Note: the PDK is modified. The flow below ran on ASAP7 with modified .lib files, in which the cells' delays, pin capacitances and power were randomly rescaled. The results are therefore not those of the original ASAP7. The other PDK files (.lef, .gds, wire RC) are unchanged.

<file path="src/rtl/clock_pkg.sv">
// Shared types and constants for the digital clock core: FSM state encoding
// (equal to the set_field display code) and time-field widths/limits.
package clock_pkg;

  typedef enum logic [1:0] {
    RUN   = 2'd0,
    SET_H = 2'd1,
    SET_M = 2'd2,
    SET_S = 2'd3
  } state_t;

  localparam int SEC_W  = 6;
  localparam int MIN_W  = 6;
  localparam int HOUR_W = 5;

  localparam logic [SEC_W-1:0] SEC_MAX = 6'd59;
  localparam logic [MIN_W-1:0] MIN_MAX = 6'd59;

  // +1 with wrap back to zero after max
  function automatic logic [5:0] wrap_inc(input logic [5:0] v, input logic [5:0] max);
    return (v == max) ? 6'd0 : v + 6'd1;
  endfunction

endpackage

</file>
<file path="src/rtl/clk_prescaler.sv">
// Divides clk by CLK_HZ/TICK_HZ and emits a 1-cycle tick while counting.
// The counter holds when run is low; clear forces it back to zero.
module clk_prescaler #(
  parameter int CLK_HZ  = 50_000_000,
  parameter int TICK_HZ = 1
) (
  input  logic clk,
  input  logic rst,
  input  logic run,
  input  logic clear,
  output logic tick
);

  localparam int DIV = CLK_HZ / TICK_HZ;
  localparam int CW  = (DIV > 2) ? $clog2(DIV) : 1;
  localparam logic [CW-1:0] LAST = CW'(DIV - 1);

  logic [CW-1:0] cnt_reg;

  // Combinational so the counters see tick on the same edge the count wraps
  assign tick = run && !rst && (cnt_reg == LAST);

  always_ff @(posedge clk) begin
    if (rst || clear) begin
      cnt_reg <= '0;
    end else if (run) begin
      cnt_reg <= (cnt_reg == LAST) ? '0 : cnt_reg + 1'b1;
    end
  end

endmodule

</file>
<file path="src/rtl/digital_clock_core.sv">
// Hours/minutes/seconds timekeeping core with pause and H->M->S set mode.
// Optional alarm enabled by defining DIGITAL_CLOCK_ALARM_EN.
module digital_clock_core
  import clock_pkg::*;
#(
  parameter int CLK_HZ     = 50_000_000,
  parameter int TICK_HZ    = 1,
  parameter int HOUR_MAX   = 24,
  parameter int ALARM_SECS = 60
) (
  input  logic       clk,
  input  logic       rst,
  input  logic       pause,
  input  logic       set_btn,
  input  logic       inc,
  input  logic [4:0] alarm_h,
  input  logic [5:0] alarm_m,
  input  logic       alarm_ack,
  output logic [5:0] sec,
  output logic [5:0] min,
  output logic [4:0] hour,
  output logic       tick,
  output logic [1:0] set_field,
  output logic       alarm
);

  localparam logic [HOUR_W-1:0] HOUR_LAST = HOUR_W'(HOUR_MAX - 1);

  state_t              state_reg, state_next;
  logic [SEC_W-1:0]    sec_reg, sec_next;
  logic [MIN_W-1:0]    min_reg, min_next;
  logic [HOUR_W-1:0]   hour_reg, hour_next, hour_inc;
  logic                run, clear, tick_w;

  assign run   = (state_reg == RUN) && !pause;
  assign clear = (state_reg == SET_S) && set_btn;

  clk_prescaler #(
    .CLK_HZ  (CLK_HZ),
    .TICK_HZ (TICK_HZ)
  ) u_prescaler (
    .clk   (clk),
    .rst   (rst),
    .run   (run),
    .clear (clear),
    .tick  (tick_w)
  );

  assign hour_inc = (hour_reg == HOUR_LAST) ? '0 : hour_reg + 5'd1;

  // set_btn takes priority over inc within a set state
  always_comb begin
    state_next = state_reg;
    sec_next   = sec_reg;
    min_next   = min_reg;
    hour_next  = hour_reg;
    unique case (state_reg)
      RUN: begin
        if (set_btn) state_next = SET_H;
        if (tick_w) begin
          sec_next = wrap_inc(sec_reg, SEC_MAX);
          if (sec_reg == SEC_MAX) begin
            min_next = wrap_inc(min_reg, MIN_MAX);
            if (min_reg == MIN_MAX) hour_next = hour_inc;
          end
        end
      end
      SET_H: begin
        if (set_btn)  state_next = SET_M;
        else if (inc) hour_next  = hour_inc;
      end
      SET_M: begin
        if (set_btn)  state_next = SET_S;
        else if (inc) min_next   = wrap_inc(min_reg, MIN_MAX);
      end
      SET_S: begin
        if (set_btn)  state_next = RUN;
        else if (inc) sec_next   = wrap_inc(sec_reg, SEC_MAX);
      end
    endcase
  end

  always_ff @(posedge clk) begin
    if (rst) begin
      state_reg <= RUN;
      sec_reg   <= '0;
      min_reg   <= '0;
      hour_reg  <= '0;
    end else begin
      state_reg <= state_next;
      sec_reg   <= sec_next;
      min_reg   <= min_next;
      hour_reg  <= hour_next;
    end
  end

  assign sec       = sec_reg;
  assign min       = min_reg;
  assign hour      = hour_reg;
  assign tick      = tick_w;
  assign set_field = state_reg;

`ifdef DIGITAL_CLOCK_ALARM_EN
  localparam int AW = $clog2(ALARM_SECS + 1);

  logic          alarm_reg;
  logic [AW-1:0] alarm_cnt_reg;
  logic          alarm_hit;

  // tick only exists in RUN, so the match is implicitly RUN-only
  assign alarm_hit = tick_w && (hour_next == alarm_h) &&
                     (min_next == alarm_m) && (sec_next == '0);

  always_ff @(posedge clk) begin
    if (rst || alarm_ack) begin
      alarm_reg     <= 1'b0;
      alarm_cnt_reg <= '0;
    end else if (alarm_hit) begin
      alarm_reg     <= 1'b1;
      alarm_cnt_reg <= '0;
    end else if (alarm_reg && tick_w) begin
      if (alarm_cnt_reg == AW'(ALARM_SECS - 1)) begin
        alarm_reg     <= 1'b0;
        alarm_cnt_reg <= '0;
      end else begin
        alarm_cnt_reg <= alarm_cnt_reg + 1'b1;
      end
    end
  end

  assign alarm = alarm_reg;
`else
  logic unused_alarm_inputs;
  assign unused_alarm_inputs = ^{alarm_h, alarm_m, alarm_ack} ^ (ALARM_SECS > 0);
  assign alarm = 1'b0;
`endif

endmodule

</file>
<file path="config.mk">
export PLATFORM = asap7
export DESIGN_NAME = digital_clock_core
export DESIGN_NICKNAME = d
export VERILOG_FILES = /design/src/rtl/clock_pkg.sv /design/src/rtl/clk_prescaler.sv /design/src/rtl/digital_clock_core.sv
export SDC_FILE = /design/constraint.sdc
export NUM_CORES = 1
export LEC_CHECK = 0
export ABC_AREA = 1
export BUFFER_PORTS_ARGS = -buffer_cell BUFx2_ASAP7_75t_R
export CAP_MARGIN = 15
export CORE_MARGIN = 1.2
export CORE_UTILIZATION = 40
export CORNER = WC
export DETAILED_ROUTE_END_ITERATION = 8
export PLACE_DENSITY = 0.7
export SLEW_MARGIN = 25
export SYNTH_ARGS = -nofsm -noshare
export SYNTH_HDL_FRONTEND = slang
export SYNTH_SLANG_ARGS = --single-unit
export WC_NLDM_LIB_FILES = /design/modified/asap7sc7p5t_AO_RVT_SS_nldm_211120.lib /design/modified/asap7sc7p5t_INVBUF_RVT_SS_nldm_220122.lib /design/modified/asap7sc7p5t_OA_RVT_SS_nldm_211120.lib /design/modified/asap7sc7p5t_SIMPLE_RVT_SS_nldm_211120.lib /design/modified/asap7sc7p5t_SEQ_RVT_SS_nldm_220123.lib
</file>
<file path="constraint.sdc">
# times in ps, capacitances in fF
create_clock -name clk -period 640 [get_ports clk]
set_clock_uncertainty 10 [all_clocks]
set_input_delay 64 -clock clk [delete_from_list [all_inputs] [get_ports clk]]
set_output_delay 64 -clock clk [all_outputs]
set_load 2 [all_outputs]
</file>
<file path="asap7_excerpts/config.mk">
# Excerpt of asap7/config.mk
# A value set with ?= is a default, which the design's own settings replace.
export DONT_USE_CELLS          = *x1p*_ASAP7* *xp*_ASAP7*
export DONT_USE_CELLS          += SDF* ICG*
export MIN_ROUTING_LAYER       ?= M2
export MIN_CLK_ROUTING_LAYER   ?= M4
export MAX_ROUTING_LAYER       ?= M7
</file>
<file path="asap7_excerpts/tech.lef">
# Excerpt of asap7/lef/asap7_tech_1x_201209.lef
LAYER M1
  TYPE ROUTING ;
  DIRECTION VERTICAL ;
  PITCH 0.036 ;
  WIDTH 0.018 ;
END M1
LAYER M2
  TYPE ROUTING ;
  DIRECTION HORIZONTAL ;
  WIDTH 0.018 ;
  PITCH 0.045 0.036 ;
END M2
LAYER M3
  TYPE ROUTING ;
  DIRECTION VERTICAL ;
  PITCH 0.036 ;
  WIDTH 0.018 ;
END M3
LAYER M4
  TYPE ROUTING ;
  DIRECTION HORIZONTAL ;
  PITCH 0.048 ;
  WIDTH 0.024 ;
END M4
LAYER M5
  TYPE ROUTING ;
  DIRECTION VERTICAL ;
  PITCH 0.048 ;
  WIDTH 0.024 ;
END M5
LAYER M6
  TYPE ROUTING ;
  DIRECTION HORIZONTAL ;
  PITCH 0.064 ;
  WIDTH 0.032 ;
END M6
LAYER M7
  TYPE ROUTING ;
  DIRECTION VERTICAL ;
  PITCH 0.064 ;
  WIDTH 0.032 ;
  TYPE ROUTING ;
  DIRECTION VERTICAL ;
END M7
# Excerpt of asap7/lef/asap7sc7p5t_28_R_1x_220121a.lef
SITE asap7sc7p5t
  CLASS CORE ;
  SIZE 0.054 BY 0.270 ;
END asap7sc7p5t
</file>
<file path="asap7_excerpts/setRC.tcl">
# Excerpt of asap7/setRC.tcl
# kohm/um and fF/um, for estimates until the routed wires are extracted.
set_layer_rc -layer M2 -resistance 4.62311E-02 -capacitance 1.84542E-01
set_layer_rc -layer M3 -resistance 3.63251E-02 -capacitance 1.53955E-01
set_layer_rc -layer M4 -resistance 2.03083E-02 -capacitance 1.89434E-01
set_layer_rc -layer M5 -resistance 1.93005E-02 -capacitance 1.71593E-01
set_layer_rc -layer M6 -resistance 1.18619E-02 -capacitance 1.76146E-01
set_layer_rc -layer M7 -resistance 1.25311E-02 -capacitance 1.47030E-01
set_wire_rc -signal -resistance 3.23151E-02 -capacitance 1.73323E-01
set_wire_rc -clock -resistance 5.13971E-02 -capacitance 1.44549E-01
</file>
<file path="asap7_excerpts/modified/cells.lib">
/* Modified .lib (not the original ASAP7 values) */
/* Excerpt of the modified library that the flow read. Cells: for some kinds of gate, the type with
   the most instances after synthesis. It also covers part of the worst setup path after synthesis.
   Some of that path's arcs have their delay table, with only the index points near the path's slews
   and loads. Of an arc's conditions, only those that set its delay on the path are kept. The other
   tables are samples, cut to their first index points. Units and nominal conditions, the same in
   each file, are given once. Other cells, attributes and tables are omitted. */
/* /design/modified/asap7sc7p5t_AO_RVT_SS_nldm_211120.lib (modified) */
library (asap7sc7p5t_AO_RVT_SS_nldm_211120) {
  delay_model : table_lookup;
  capacitive_load_unit (1,ff);
  leakage_power_unit : "1pW";
  time_unit : "1ps";
  voltage_unit : "1V";
  nom_voltage : 0.63;
  lu_table_template (delay_template_7x7_x1) {
    variable_1 : input_net_transition;
    variable_2 : total_output_net_capacitance;
  }
  cell (AOI21x1_ASAP7_75t_R) {
    area : 0.11664;
    leakage_power () {
      value : 1971.56;
    }
    pin (Y) {
      direction : output;
      function : "(!A1 * !B) + (!A2 * !B)";
      timing () {
        related_pin : "A1";
        timing_sense : negative_unate;
        timing_type : combinational;
        cell_rise (delay_template_7x7_x1) {
          index_1 ("5, 10");
          index_2 ("0.36, 0.72");
          values ( \
            "12.4058, 14.9378", \
            "13.6304, 16.1808" \
          );
        }
      }
    }
    pin (A1) {
      direction : input;
      capacitance : 1.02945;
    }
    pin (A2) {
      direction : input;
      capacitance : 0.885352;
    }
    pin (B) {
      direction : input;
      capacitance : 1.06635;
    }
  }
}
/* /design/modified/asap7sc7p5t_INVBUF_RVT_SS_nldm_220122.lib (modified) */
library (asap7sc7p5t_INVBUF_RVT_SS_nldm_211120) {
  lu_table_template (delay_template_7x7_x1) {
    variable_1 : input_net_transition;
    variable_2 : total_output_net_capacitance;
  }
  cell (BUFx2_ASAP7_75t_R) {
    area : 0.0729;
    leakage_power () {
      value : 1206.98;
    }
    pin (Y) {
      direction : output;
      function : "A";
    }
    pin (A) {
      direction : input;
      capacitance : 0.592605;
    }
  }
  cell (BUFx3_ASAP7_75t_R) {
    area : 0.08748;
    pin (Y) {
      direction : output;
      function : "A";
      timing () {
        related_pin : "A";
        timing_sense : positive_unate;
        timing_type : combinational;
        cell_rise (delay_template_7x7_x1) {
          index_1 ("10, 20, 40");
          index_2 ("1.44, 2.88, 5.76, 11.52");
          values ( \
            "22.6833, 26.3294, 32.8324, 45.1058", \
            "26.3288, 29.9508, 36.4447, 48.7139", \
            "32.8331, 36.4968, 42.9616, 55.222" \
          );
        }
      }
    }
    pin (A) {
      direction : input;
      capacitance : 0.687617;
    }
  }
  cell (INVx1_ASAP7_75t_R) {
    area : 0.04374;
    leakage_power () {
      value : 664.729;
    }
    pin (Y) {
      direction : output;
      function : "!A";
      timing () {
        related_pin : "A";
        timing_sense : negative_unate;
        timing_type : combinational;
        cell_rise (delay_template_7x7_x1) {
          index_1 ("5, 10, 20");
          index_2 ("0.72, 1.44");
          values ( \
            "7.15394, 10.5288", \
            "8.42796, 11.8261", \
            "10.9512, 14.4207" \
          );
        }
      }
    }
    pin (A) {
      direction : input;
      capacitance : 0.625067;
    }
  }
}
/* /design/modified/asap7sc7p5t_OA_RVT_SS_nldm_211120.lib (modified) */
library (asap7sc7p5t_OA_RVT_SS_nldm_211120) {
  lu_table_template (delay_template_7x7_x1) {
    variable_1 : input_net_transition;
    variable_2 : total_output_net_capacitance;
  }
  power_lut_template (power_template_7x7_x1) {
    variable_1 : input_transition_time;
    variable_2 : total_output_net_capacitance;
  }
  cell (OAI21x1_ASAP7_75t_R) {
    area : 0.11664;
    leakage_power () {
      value : 1393.72;
    }
    pin (Y) {
      direction : output;
      function : "(!A1 * !A2) + (!B)";
      timing () {
        related_pin : "A2";
        timing_sense : negative_unate;
        timing_type : combinational;
        cell_fall (delay_template_7x7_x1) {
          index_1 ("20, 40, 80");
          index_2 ("2.88, 5.76");
          values ( \
            "24.2868, 36.7893", \
            "29.4894, 42.1282", \
            "37.7739, 52.17" \
          );
        }
      }
      internal_power () {
        related_pin : "B";
        when : "(!A1 * A2)";
        rise_power (power_template_7x7_x1) {
          index_1 ("5, 10, 20");
          index_2 ("0.72, 1.44, 2.88");
          values ( \
            "0.400882, 0.405898, 0.410299", \
            "0.393756, 0.398761, 0.405858", \
            "0.384147, 0.390889, 0.395618" \
          );
        }
      }
    }
    pin (A1) {
      direction : input;
      capacitance : 0.956263;
    }
    pin (A2) {
      direction : input;
      capacitance : 0.813161;
    }
    pin (B) {
      direction : input;
      capacitance : 1.08583;
    }
  }
}
/* /design/modified/asap7sc7p5t_SIMPLE_RVT_SS_nldm_211120.lib (modified) */
library (asap7sc7p5t_SIMPLE_RVT_SS_nldm_211120) {
  lu_table_template (delay_template_7x7_x1) {
    variable_1 : input_net_transition;
    variable_2 : total_output_net_capacitance;
  }
  power_lut_template (power_template_7x7_x1) {
    variable_1 : input_transition_time;
    variable_2 : total_output_net_capacitance;
  }
  cell (AND2x2_ASAP7_75t_R) {
    area : 0.08748;
    pin (Y) {
      direction : output;
      function : "(A * B)";
      timing () {
        related_pin : "B";
        timing_sense : positive_unate;
        timing_type : combinational;
        cell_rise (delay_template_7x7_x1) {
          index_1 ("10, 20");
          index_2 ("1.44, 2.88");
          values ( \
            "21.3424, 25.4335", \
            "23.6609, 27.7408" \
          );
        }
      }
    }
    pin (A) {
      direction : input;
      capacitance : 0.434071;
    }
    pin (B) {
      direction : input;
      capacitance : 0.475676;
    }
  }
  cell (AND3x1_ASAP7_75t_R) {
    area : 0.08748;
    leakage_power () {
      value : 980.07;
    }
    pin (Y) {
      direction : output;
      function : "(A * B * C)";
    }
    pin (A) {
      direction : input;
      capacitance : 0.532208;
    }
    pin (B) {
      direction : input;
      capacitance : 0.495799;
    }
    pin (C) {
      direction : input;
      capacitance : 0.495033;
    }
  }
  cell (NAND2x1_ASAP7_75t_R) {
    area : 0.08748;
    leakage_power () {
      value : 1040.3;
    }
    pin (Y) {
      direction : output;
      function : "(!A) + (!B)";
      timing () {
        related_pin : "A";
        timing_sense : negative_unate;
        timing_type : combinational;
        cell_rise (delay_template_7x7_x1) {
          index_1 ("5, 10, 20");
          index_2 ("0.72, 1.44, 2.88");
          values ( \
            "13.5866, 17.8947, 26.3294", \
            "15.079, 19.4241, 27.8938", \
            "18.29, 22.6087, 31.0787" \
          );
        }
      }
    }
    pin (A) {
      direction : input;
      capacitance : 1.20237;
    }
    pin (B) {
      direction : input;
      capacitance : 1.20178;
    }
  }
  cell (NOR2x1_ASAP7_75t_R) {
    area : 0.08748;
    leakage_power () {
      value : 1041.45;
    }
    pin (Y) {
      direction : output;
      function : "(!A * !B)";
      timing () {
        related_pin : "A";
        timing_sense : negative_unate;
        timing_type : combinational;
        cell_rise (delay_template_7x7_x1) {
          index_1 ("5, 10");
          index_2 ("0.72, 1.44, 2.88");
          values ( \
            "14.6419, 19.5245, 29.1832", \
            "16.3556, 21.2745, 30.9728" \
          );
        }
      }
    }
    pin (A) {
      direction : input;
      capacitance : 0.902597;
    }
    pin (B) {
      direction : input;
      capacitance : 0.917428;
    }
  }
  cell (OR2x2_ASAP7_75t_R) {
    area : 0.08748;
    pin (Y) {
      direction : output;
      function : "(A) + (B)";
      timing () {
        related_pin : "A";
        timing_sense : positive_unate;
        timing_type : combinational;
        cell_fall (delay_template_7x7_x1) {
          index_1 ("10, 20, 40, 80");
          index_2 ("1.44, 2.88");
          values ( \
            "22.4857, 25.6816", \
            "24.0412, 27.236", \
            "27.0129, 30.1874", \
            "31.7834, 35.132" \
          );
        }
      }
    }
    pin (A) {
      direction : input;
      capacitance : 0.406809;
    }
    pin (B) {
      direction : input;
      capacitance : 0.418666;
    }
  }
  cell (OR3x1_ASAP7_75t_R) {
    area : 0.08748;
    leakage_power () {
      value : 841.218;
    }
    pin (Y) {
      direction : output;
      function : "(A) + (B) + (C)";
      internal_power () {
        related_pin : "C";
        rise_power (power_template_7x7_x1) {
          index_1 ("5, 10, 20");
          index_2 ("0.72, 1.44, 2.88");
          values ( \
            "0.101585, 0.105229, 0.108103", \
            "0.0995545, 0.103199, 0.106267", \
            "0.0945749, 0.0976428, 0.100877" \
          );
        }
      }
    }
    pin (A) {
      direction : input;
      capacitance : 0.472294;
    }
    pin (B) {
      direction : input;
      capacitance : 0.439377;
    }
    pin (C) {
      direction : input;
      capacitance : 0.439825;
    }
  }
  cell (TIELOx1_ASAP7_75t_R) {
    area : 0.04374;
    leakage_power () {
      value : 1.1798;
    }
    pin (L) {
      direction : output;
      function : "0";
    }
  }
  cell (XOR2x2_ASAP7_75t_R) {
    area : 0.16038;
    leakage_power () {
      value : 2369.9;
    }
    pin (Y) {
      direction : output;
      function : "(A * !B) + (!A * B)";
      timing () {
        related_pin : "A";
        timing_sense : negative_unate;
        timing_type : combinational;
        when : "B";
        cell_rise (delay_template_7x7_x1) {
          index_1 ("20, 40, 80, 160");
          index_2 ("1.44, 2.88, 5.76");
          values ( \
            "35.1832, 39.1993, 46.1248", \
            "39.2951, 43.3062, 50.2298", \
            "45.286, 49.2941, 56.2457", \
            "53.6436, 57.6573, 64.5808" \
          );
        }
      }
    }
    pin (A) {
      direction : input;
      capacitance : 0.991288;
    }
    pin (B) {
      direction : input;
      capacitance : 1.05435;
    }
  }
}
/* /design/modified/asap7sc7p5t_SEQ_RVT_SS_nldm_220123.lib (modified) */
library (asap7sc7p5t_SEQ_RVT_SS_nldm_220123) {
  lu_table_template (delay_template_7x7) {
    variable_1 : input_net_transition;
    variable_2 : total_output_net_capacitance;
  }
  power_lut_template (passive_power_template_7x1) {
    variable_1 : input_transition_time;
  }
  cell (DFFHQNx1_ASAP7_75t_R) {
    area : 0.2916;
    leakage_power () {
      value : 3116.76;
    }
    pin (QN) {
      direction : output;
      function : "IQN";
      timing () {
        related_pin : "CLK";
        timing_sense : non_unate;
        timing_type : rising_edge;
        cell_fall (delay_template_7x7) {
          index_1 ("5, 10, 20");
          index_2 ("2.88, 5.76, 11.52");
          values ( \
            "62.3273, 75.4646, 96.9919", \
            "63.5843, 76.7252, 98.2491", \
            "66.0747, 79.221, 100.707" \
          );
        }
      }
    }
    pin (CLK) {
      direction : input;
      capacitance : 0.504701;
      internal_power () {
        when : "(!D * !QN)";
        fall_power (passive_power_template_7x1) {
          index_1 ("5, 10");
          values ( \
            "0.518997, 0.516579" \
          );
        }
      }
    }
    pin (D) {
      direction : input;
      capacitance : 0.59294;
    }
    ff (IQN,IQNN) {
      clocked_on : "CLK";
      next_state : "!D";
    }
  }
}
</file>
# results with the modified .lib
After elaboration in Yosys (flattened, before gate mapping)
Cells that the tools add are included.

storage, ports and cells
  flip-flop bits (word level) = 45
  bits in latches = 0
  bits in writable memories = 0
  ROM bits = 0
  bits of input ports = 17
  output and inout port bits = 21
  logic and storage cells = 68
  memories = 0

operators by class
  add/subtract/negate cells = 4
  multipliers = 0
  divide/modulo/power cells = 0
  $lt $le $gt $ge = 0
  eq/ne operators = 20
  shifts and indexed selects = 0
  multiplexer cells = 24
  bitwise operators = 0
  reduce and logical (&&, ||, !) cells = 15

operators by type and width
  kind                                                                      count
  6-bit two-way mux                                                         9
  5-bit two-way mux                                                         6
  26-bit by 1-bit adder with 26-bit output (second input constant)          1
  26-bit == test (second input constant)                                    1
  26-bit two-way mux                                                        1
  6-bit one-hot mux with 2 select lines                                     2
  2-bit inequality test (second input constant)                             11
  6-bit by 1-bit adder with 6-bit output (second input constant)            2
  6-bit == test (second input constant)                                     2
  5-bit one-hot mux with 2 select lines                                     1
  2-bit two-way mux                                                         4
  2-bit one-hot mux with 4 select lines                                     1
  4-bit AND reduction                                                       2
  6-bit AND reduction                                                       1
  2-bit nonzero test                                                        3
  5-bit by 1-bit adder with 5-bit output (second input constant)            1
  5-bit == test (second input constant)                                     1
  5-bit AND reduction                                                       1
  2-bit == test (second input constant)                                     2
  1-bit logical AND                                                         4
  2-bit by 1-bit inequality test with 1-bit output (second input constant)  2
  2-bit by 1-bit == test with 1-bit output (second input constant)          1
  1-bit logical NOT                                                         2
  2-bit logical NOT                                                         1
  1-bit logical OR                                                          1

Longest topological paths before layout
  depth after elaboration = 6
  gate-level depth with buffers = 11

By module
Synthesis repeated with hierarchy kept, for this count alone.

unflattened totals
  cells, all modules = 325
  area, all modules = 38.929 µm²

by module, submodules not included
  module              instances  cells an instance  area an instance (µm²)
  clk_prescaler       1          173                21.578
  digital_clock_core  1          152                17.350

Worst setup path after synthesis
Ideal clock, no wire load.

  kind = register -> register
  start = register u_prescaler.cnt_reg[14]
  end = register min_reg[0], in the netlist min[0]
  data arrival time = 311.9 ps
  data required time = 611.1 ps
  path slack = 299.2 ps
  stages on the path, launching flop included = 10
  path buffers = 1
  clock period less this slack = 340.8 ps
  cell sequence = DFFHQNx1 > OR2x2 > OR2x2 > OR3x1 > INVx1 > AND3x1 > BUFx3 > OAI21x1 > XOR2x2 > AND2x2

between the ends
  cells in the longest elaborated chain, start to end = 4

ends and longest elaborated chain
  what                             RTL line                  RTL
  from (decl)                      clk_prescaler.sv:18       logic [CW-1:0] cnt_reg;
  from (signal assigned)           clk_prescaler.sv:27       cnt_reg <= (cnt_reg == LAST) ? '0 : cnt_reg + 1'b1;
  26-bit == test                   clk_prescaler.sv:21       assign tick = run && !rst && (cnt_reg == LAST);
  1-bit logical AND                clk_prescaler.sv:21
  2-bit inequality test (no line)  --
  5-bit AND reduction (no line)    --
  to (signal assigned)             digital_clock_core.sv:92  min_reg <= min_next;
  to (decl)                        digital_clock_core.sv:31  logic [MIN_W-1:0] min_reg, min_next;

No other way between the ends.
A chain may end at the register's enable or synchronous reset.

Final worst setup path
  start = register u_prescaler.cnt_reg[13]
  end = output tick

between the ends
  cells in the longest elaborated chain, start to end = 2

ends and longest elaborated chain
  what               RTL line                  RTL
  26-bit == test     clk_prescaler.sv:21
  1-bit logical AND  clk_prescaler.sv:21
  to (decl)          digital_clock_core.sv:22  output logic tick,

No other way between the ends.

Use of the excerpt's cells after synthesis
instances and area
  cell type                      count  area (µm²)
  OR3x1                          61     5.336
  INVx1                          50     2.187
  DFFHQNx1                       45     13.122
  AND3x1                         29     2.537
  NAND2x1                        24     2.100
  OAI21x1                        22     2.566
  OR2x2                          15     1.312
  AND2x2                         14     1.225
  NOR2x1                         13     1.137
  AOI21x1                        11     1.283
  XOR2x2                         10     1.604
  BUFx2                          6      0.437
  BUFx3                          2      0.175
  TIELOx1                        1      0.044
  types not in the excerpt (16)  35     3.703
  total                          338    38.768

Worst setup path after synthesis, arc by arc
Ideal clock, no wire load.

start of the path
  kind = register -> register
  clock arrival at the launching flip-flop = 0.0 ps

arc by arc
  cell type  pins       edges         input transition (ps)  load capacitance (fF)  cell delay (ps)  arrival at the output (ps)
  DFFHQNx1   CLK -> QN  rise -> fall  0.0                    2.88                   61.1             61.1
  OR2x2      A -> Y     fall -> fall  37.9                   1.32                   26.4             87.5
  OR2x2      A -> Y     fall -> fall  10.5                   2.38                   24.7             112.2
  OR3x1      B -> Y     fall -> fall  13.6                   1.97                   32.4             144.6
  INVx1      A -> Y     fall -> rise  19.0                   0.50                   9.6              154.2
  AND3x1     C -> Y     rise -> rise  10.0                   0.69                   25.3             179.4
  BUFx3      A -> Y     rise -> rise  14.2                   5.72                   34.3             213.7
  OAI21x1    A2 -> Y    rise -> fall  32.2                   5.64                   39.5             253.2
  XOR2x2     A -> Y     fall -> rise  60.9                   0.48                   39.7             293.0
  AND2x2     B -> Y     rise -> rise  10.1                   0.59                   19.0             311.9

end of the path
  data arrival time = 311.9 ps
  data required time = 611.1 ps
  path slack = 299.2 ps

# results with the modified .lib
==> run_results.csv <==
group,metric,value,unit
logic_synthesis,yosysWarnings,1,
outcome,status,"finished clean",
job,cap_violations,0,
die,die_y,12.2,um
logic_synthesis,synth.cell_area,38.8,um2
clock_tree,hold_buffers,0,
layout,layout.nets,376,
sta,setup_slack,236,ps
die,dieWidth,12.2,um
global_route,grt_pass1_vias,2529,
layout,multi_input_area,22.2,um2
layout,area_growth_syn_to_layout,9.21,%
die,io_pins,38,
global_route,grt_use_total,5.50,%
layout,seq_area,13.1,um2
routing,wl_per_cell,1.53,um
sta,slew-limit-headroom,65.2,%
global_route,gr-usage-m4,1.73,%
clock_tree,root_buffer,"BUFx2",
global_route,use_m3,10.6,%
global_route,grt_max_degree,15,
routing,first_pass_iters,3,
clock_tree,clock_sinks,45,
logic_synthesis,syn_nets,355,
worst_setup_path,worstSetupPathType,"flop to primary output",
sta,worst_slew_pin_slew,111,ps
place,hpwlAfterDp,499,um
clock_tree,cts-htree-levels,2,
logic_synthesis,avgSynthCellArea,0.115,um2
logic_synthesis,synth-main-ff-cell,"DFFHQNx1",
clock_tree,cts_buffers,5,
clock_tree,clk_pin_slew,69,ps
sta,rsz0062_at_grt,"false",
clock_tree,cts_setup_buffers,0,
global_route,grt_pass1_wl,1100,um
worst_setup_path,cp_max_fo,5,
power_and_ir_drop,leakage,440,nW
die,core-area,92.4,um2
clock_tree,cts_tree,"built",
power_and_ir_drop,p_sw_share,24.0,%
worst_setup_path,crit_arrival,330,ps
clock_tree,cts_buffer_depth,2,
sta,period_needed,404,ps
power_and_ir_drop,p_per_area,2860,mW/mm2
global_route,grt_overflow_total,0,
place,numPortBuffers,24,
place,pre_cts_slack,260,ps
die,row_count,35,
routing,wl,658,um
layout,diodes,0,
sta,period_share,63.1,%
worst_setup_path,endpoint_kind,"primary output",
sta,finalHoldViolCount,0,
clock_tree,ctsResizeCount,0,
sta,tns,0,ps
routing,drc,0,
die,die_area,150,um2
die,start_util,42.0,%
worst_setup_path,start_kind,"flop",
global_route,grt_use_m2,12.9,%
routing,vias,2739,
layout,postLayoutCellArea,42.3,um2
place,placed_cell_area,41.7,um2
power_and_ir_drop,p_clk_share,28.9,%
clock_tree,insertion_delay,86,ps
sta,final-setup-viol-count,0,
layout,largest_reg_flops,26,
power_and_ir_drop,power_frac_comb,7.7,%
power_and_ir_drop,peakVddDrop,0.000972,V
logic_synthesis,synthCells,338,
layout,finalNonFillerCells,430,
worst_setup_path,required,566,ps
logic_synthesis,synth.yosys.seq_area_share,33.8,%
sta,slew_violations,0,
place,dpl.cell_count,422,
layout,post_route_cells_drive_above_1_share,24.2,%
power_and_ir_drop,internal-power,0.0000915,W
sta,clock.fmax,2480,MHz
routing,drt-initial-drc-count,77,
routing,vias_per_cell,6.37,
logic_synthesis,postSynth.asyncResetShare,0,%
layout,n_fill_cell,470,
power_and_ir_drop,power_frac_seq,63.4,%
min_path,hold_class,"input pin to flop",
place,gp_congestion,0.516,
routing,ant_nets,0,
global_route,busiest_layer,"M2",
power_and_ir_drop,power_switching,0.0000290,W
logic_synthesis,ys_types,30,
logic_synthesis,synth_seq_cells,45,
## cell usage after synthesis (3+ instances only)
cell type	count	area share (%)
OR3x1	61	14
INVx1	50	5.6
DFFHQNx1	45	34
AND3x1	29	6.5
NAND2x1	24	5.4
OAI21x1	22	6.6
OR2x2	15	3.4
AND2x2	14	3.2
NOR2x1	13	2.9
AOI21x1	11	3.3
XOR2x2	10	4.1
OR4x1	7	1.8
AO21x1	6	1.4
BUFx2	6	1.1
OA21x2	3	0.79
## power groups by stage
stage	sequential, W	combinational [W]	clock, W
2_1_floorplan	0.0000799	0.00000824	0
3_3_place_gp	0.0000799	0.00000928	0
3_5_place_dp	0.0000799	0.00000930	0
4_1_cts	0.0000767	0.00000933	0.0000358
5_1_grt	0.0000769	0.00000981	0.0000376
6_report	0.0000767	0.00000931	0.0000350
## critical path, stage by stage, from the launching register on
cell and delay (ps):
DFFHQNx1 75, OR2x2 29, OR2x2 26, INVx1 9, AND5x1 41, AND4x1 34, BUFx2 32
## cells by family after synthesis
family / after synthesis / share of synthesized area [%]
xor+xnor: 11 / 4.55
flops: 45 / 33.8
other cells: 1 / 0.113
compound gates: 44 / 12.7
simple gates: 173 / 40.2
buf+inv: 64 / 8.65
## path summary, 6_finish.rpt
check,to,cells after the start,slack (ps),startpoint
worst max-delay path,tick,6,236,u_prescaler.cnt_reg[13]
worst min-delay path,u_prescaler.cnt_reg[2],4,15,pause
worst max register to register,min[0],8,263,u_prescaler.cnt_reg[13]
worst min register to register,sec[1],1,51,sec[1]
## cell usage in the layout, fill, tap and decap left out, drive strengths merged
master / count
OA211: 2
AND5: 2
OAI21: 22
AOI21: 11
OR4: 8
TIELO: 1
AND2: 14
AO21: 6
NAND2: 24
NOR2: 14
OA21: 3
XOR2: 10
AND3: 29
BUF: 31
XNOR2: 1
DFFHQN: 45
AND4: 3
OR2: 17
INV: 55
OR3: 62
## layout make-up
type / count / area share [%]
clock buffer: 7 / 1.45
clock inverter: 1 / 0.172
inverter: 54 / 5.79
multi-input combinational: 228 / 52.5
sequential: 45 / 31.0
tap: 70 / 4.82
tie: 1 / 0.103
timing repair buffer: 24 / 4.13
## per-stage QoR
stage / utilization, % / power (W) / hold WS [ps]
global route: 45.8 / 0.000124 / 9.36
detailed placement: 45.1 / 0.0000892 / 52.3
finish: 45.8 / 0.000121 / 15.2
floorplan: - / 0.0000881 / 49.5
global placement: 45.1 / 0.0000892 / 52.2
CTS: 45.8 / 0.000122 / 12.9
## metal layers
metal | share of wire (%) | routed length [um] | up-vias
M2 | 42 | 274 | 1453
M5 | 2.7 | 18 | 0
M4 | 7.9 | 52 | 16
M6 | 0 | 0 | 0
M1 | - | - | 1154
M3 | 48 | 313 | 116
M7 | 0 | 0 | -
No activity file was read; power rests on OpenSTA's default activity.
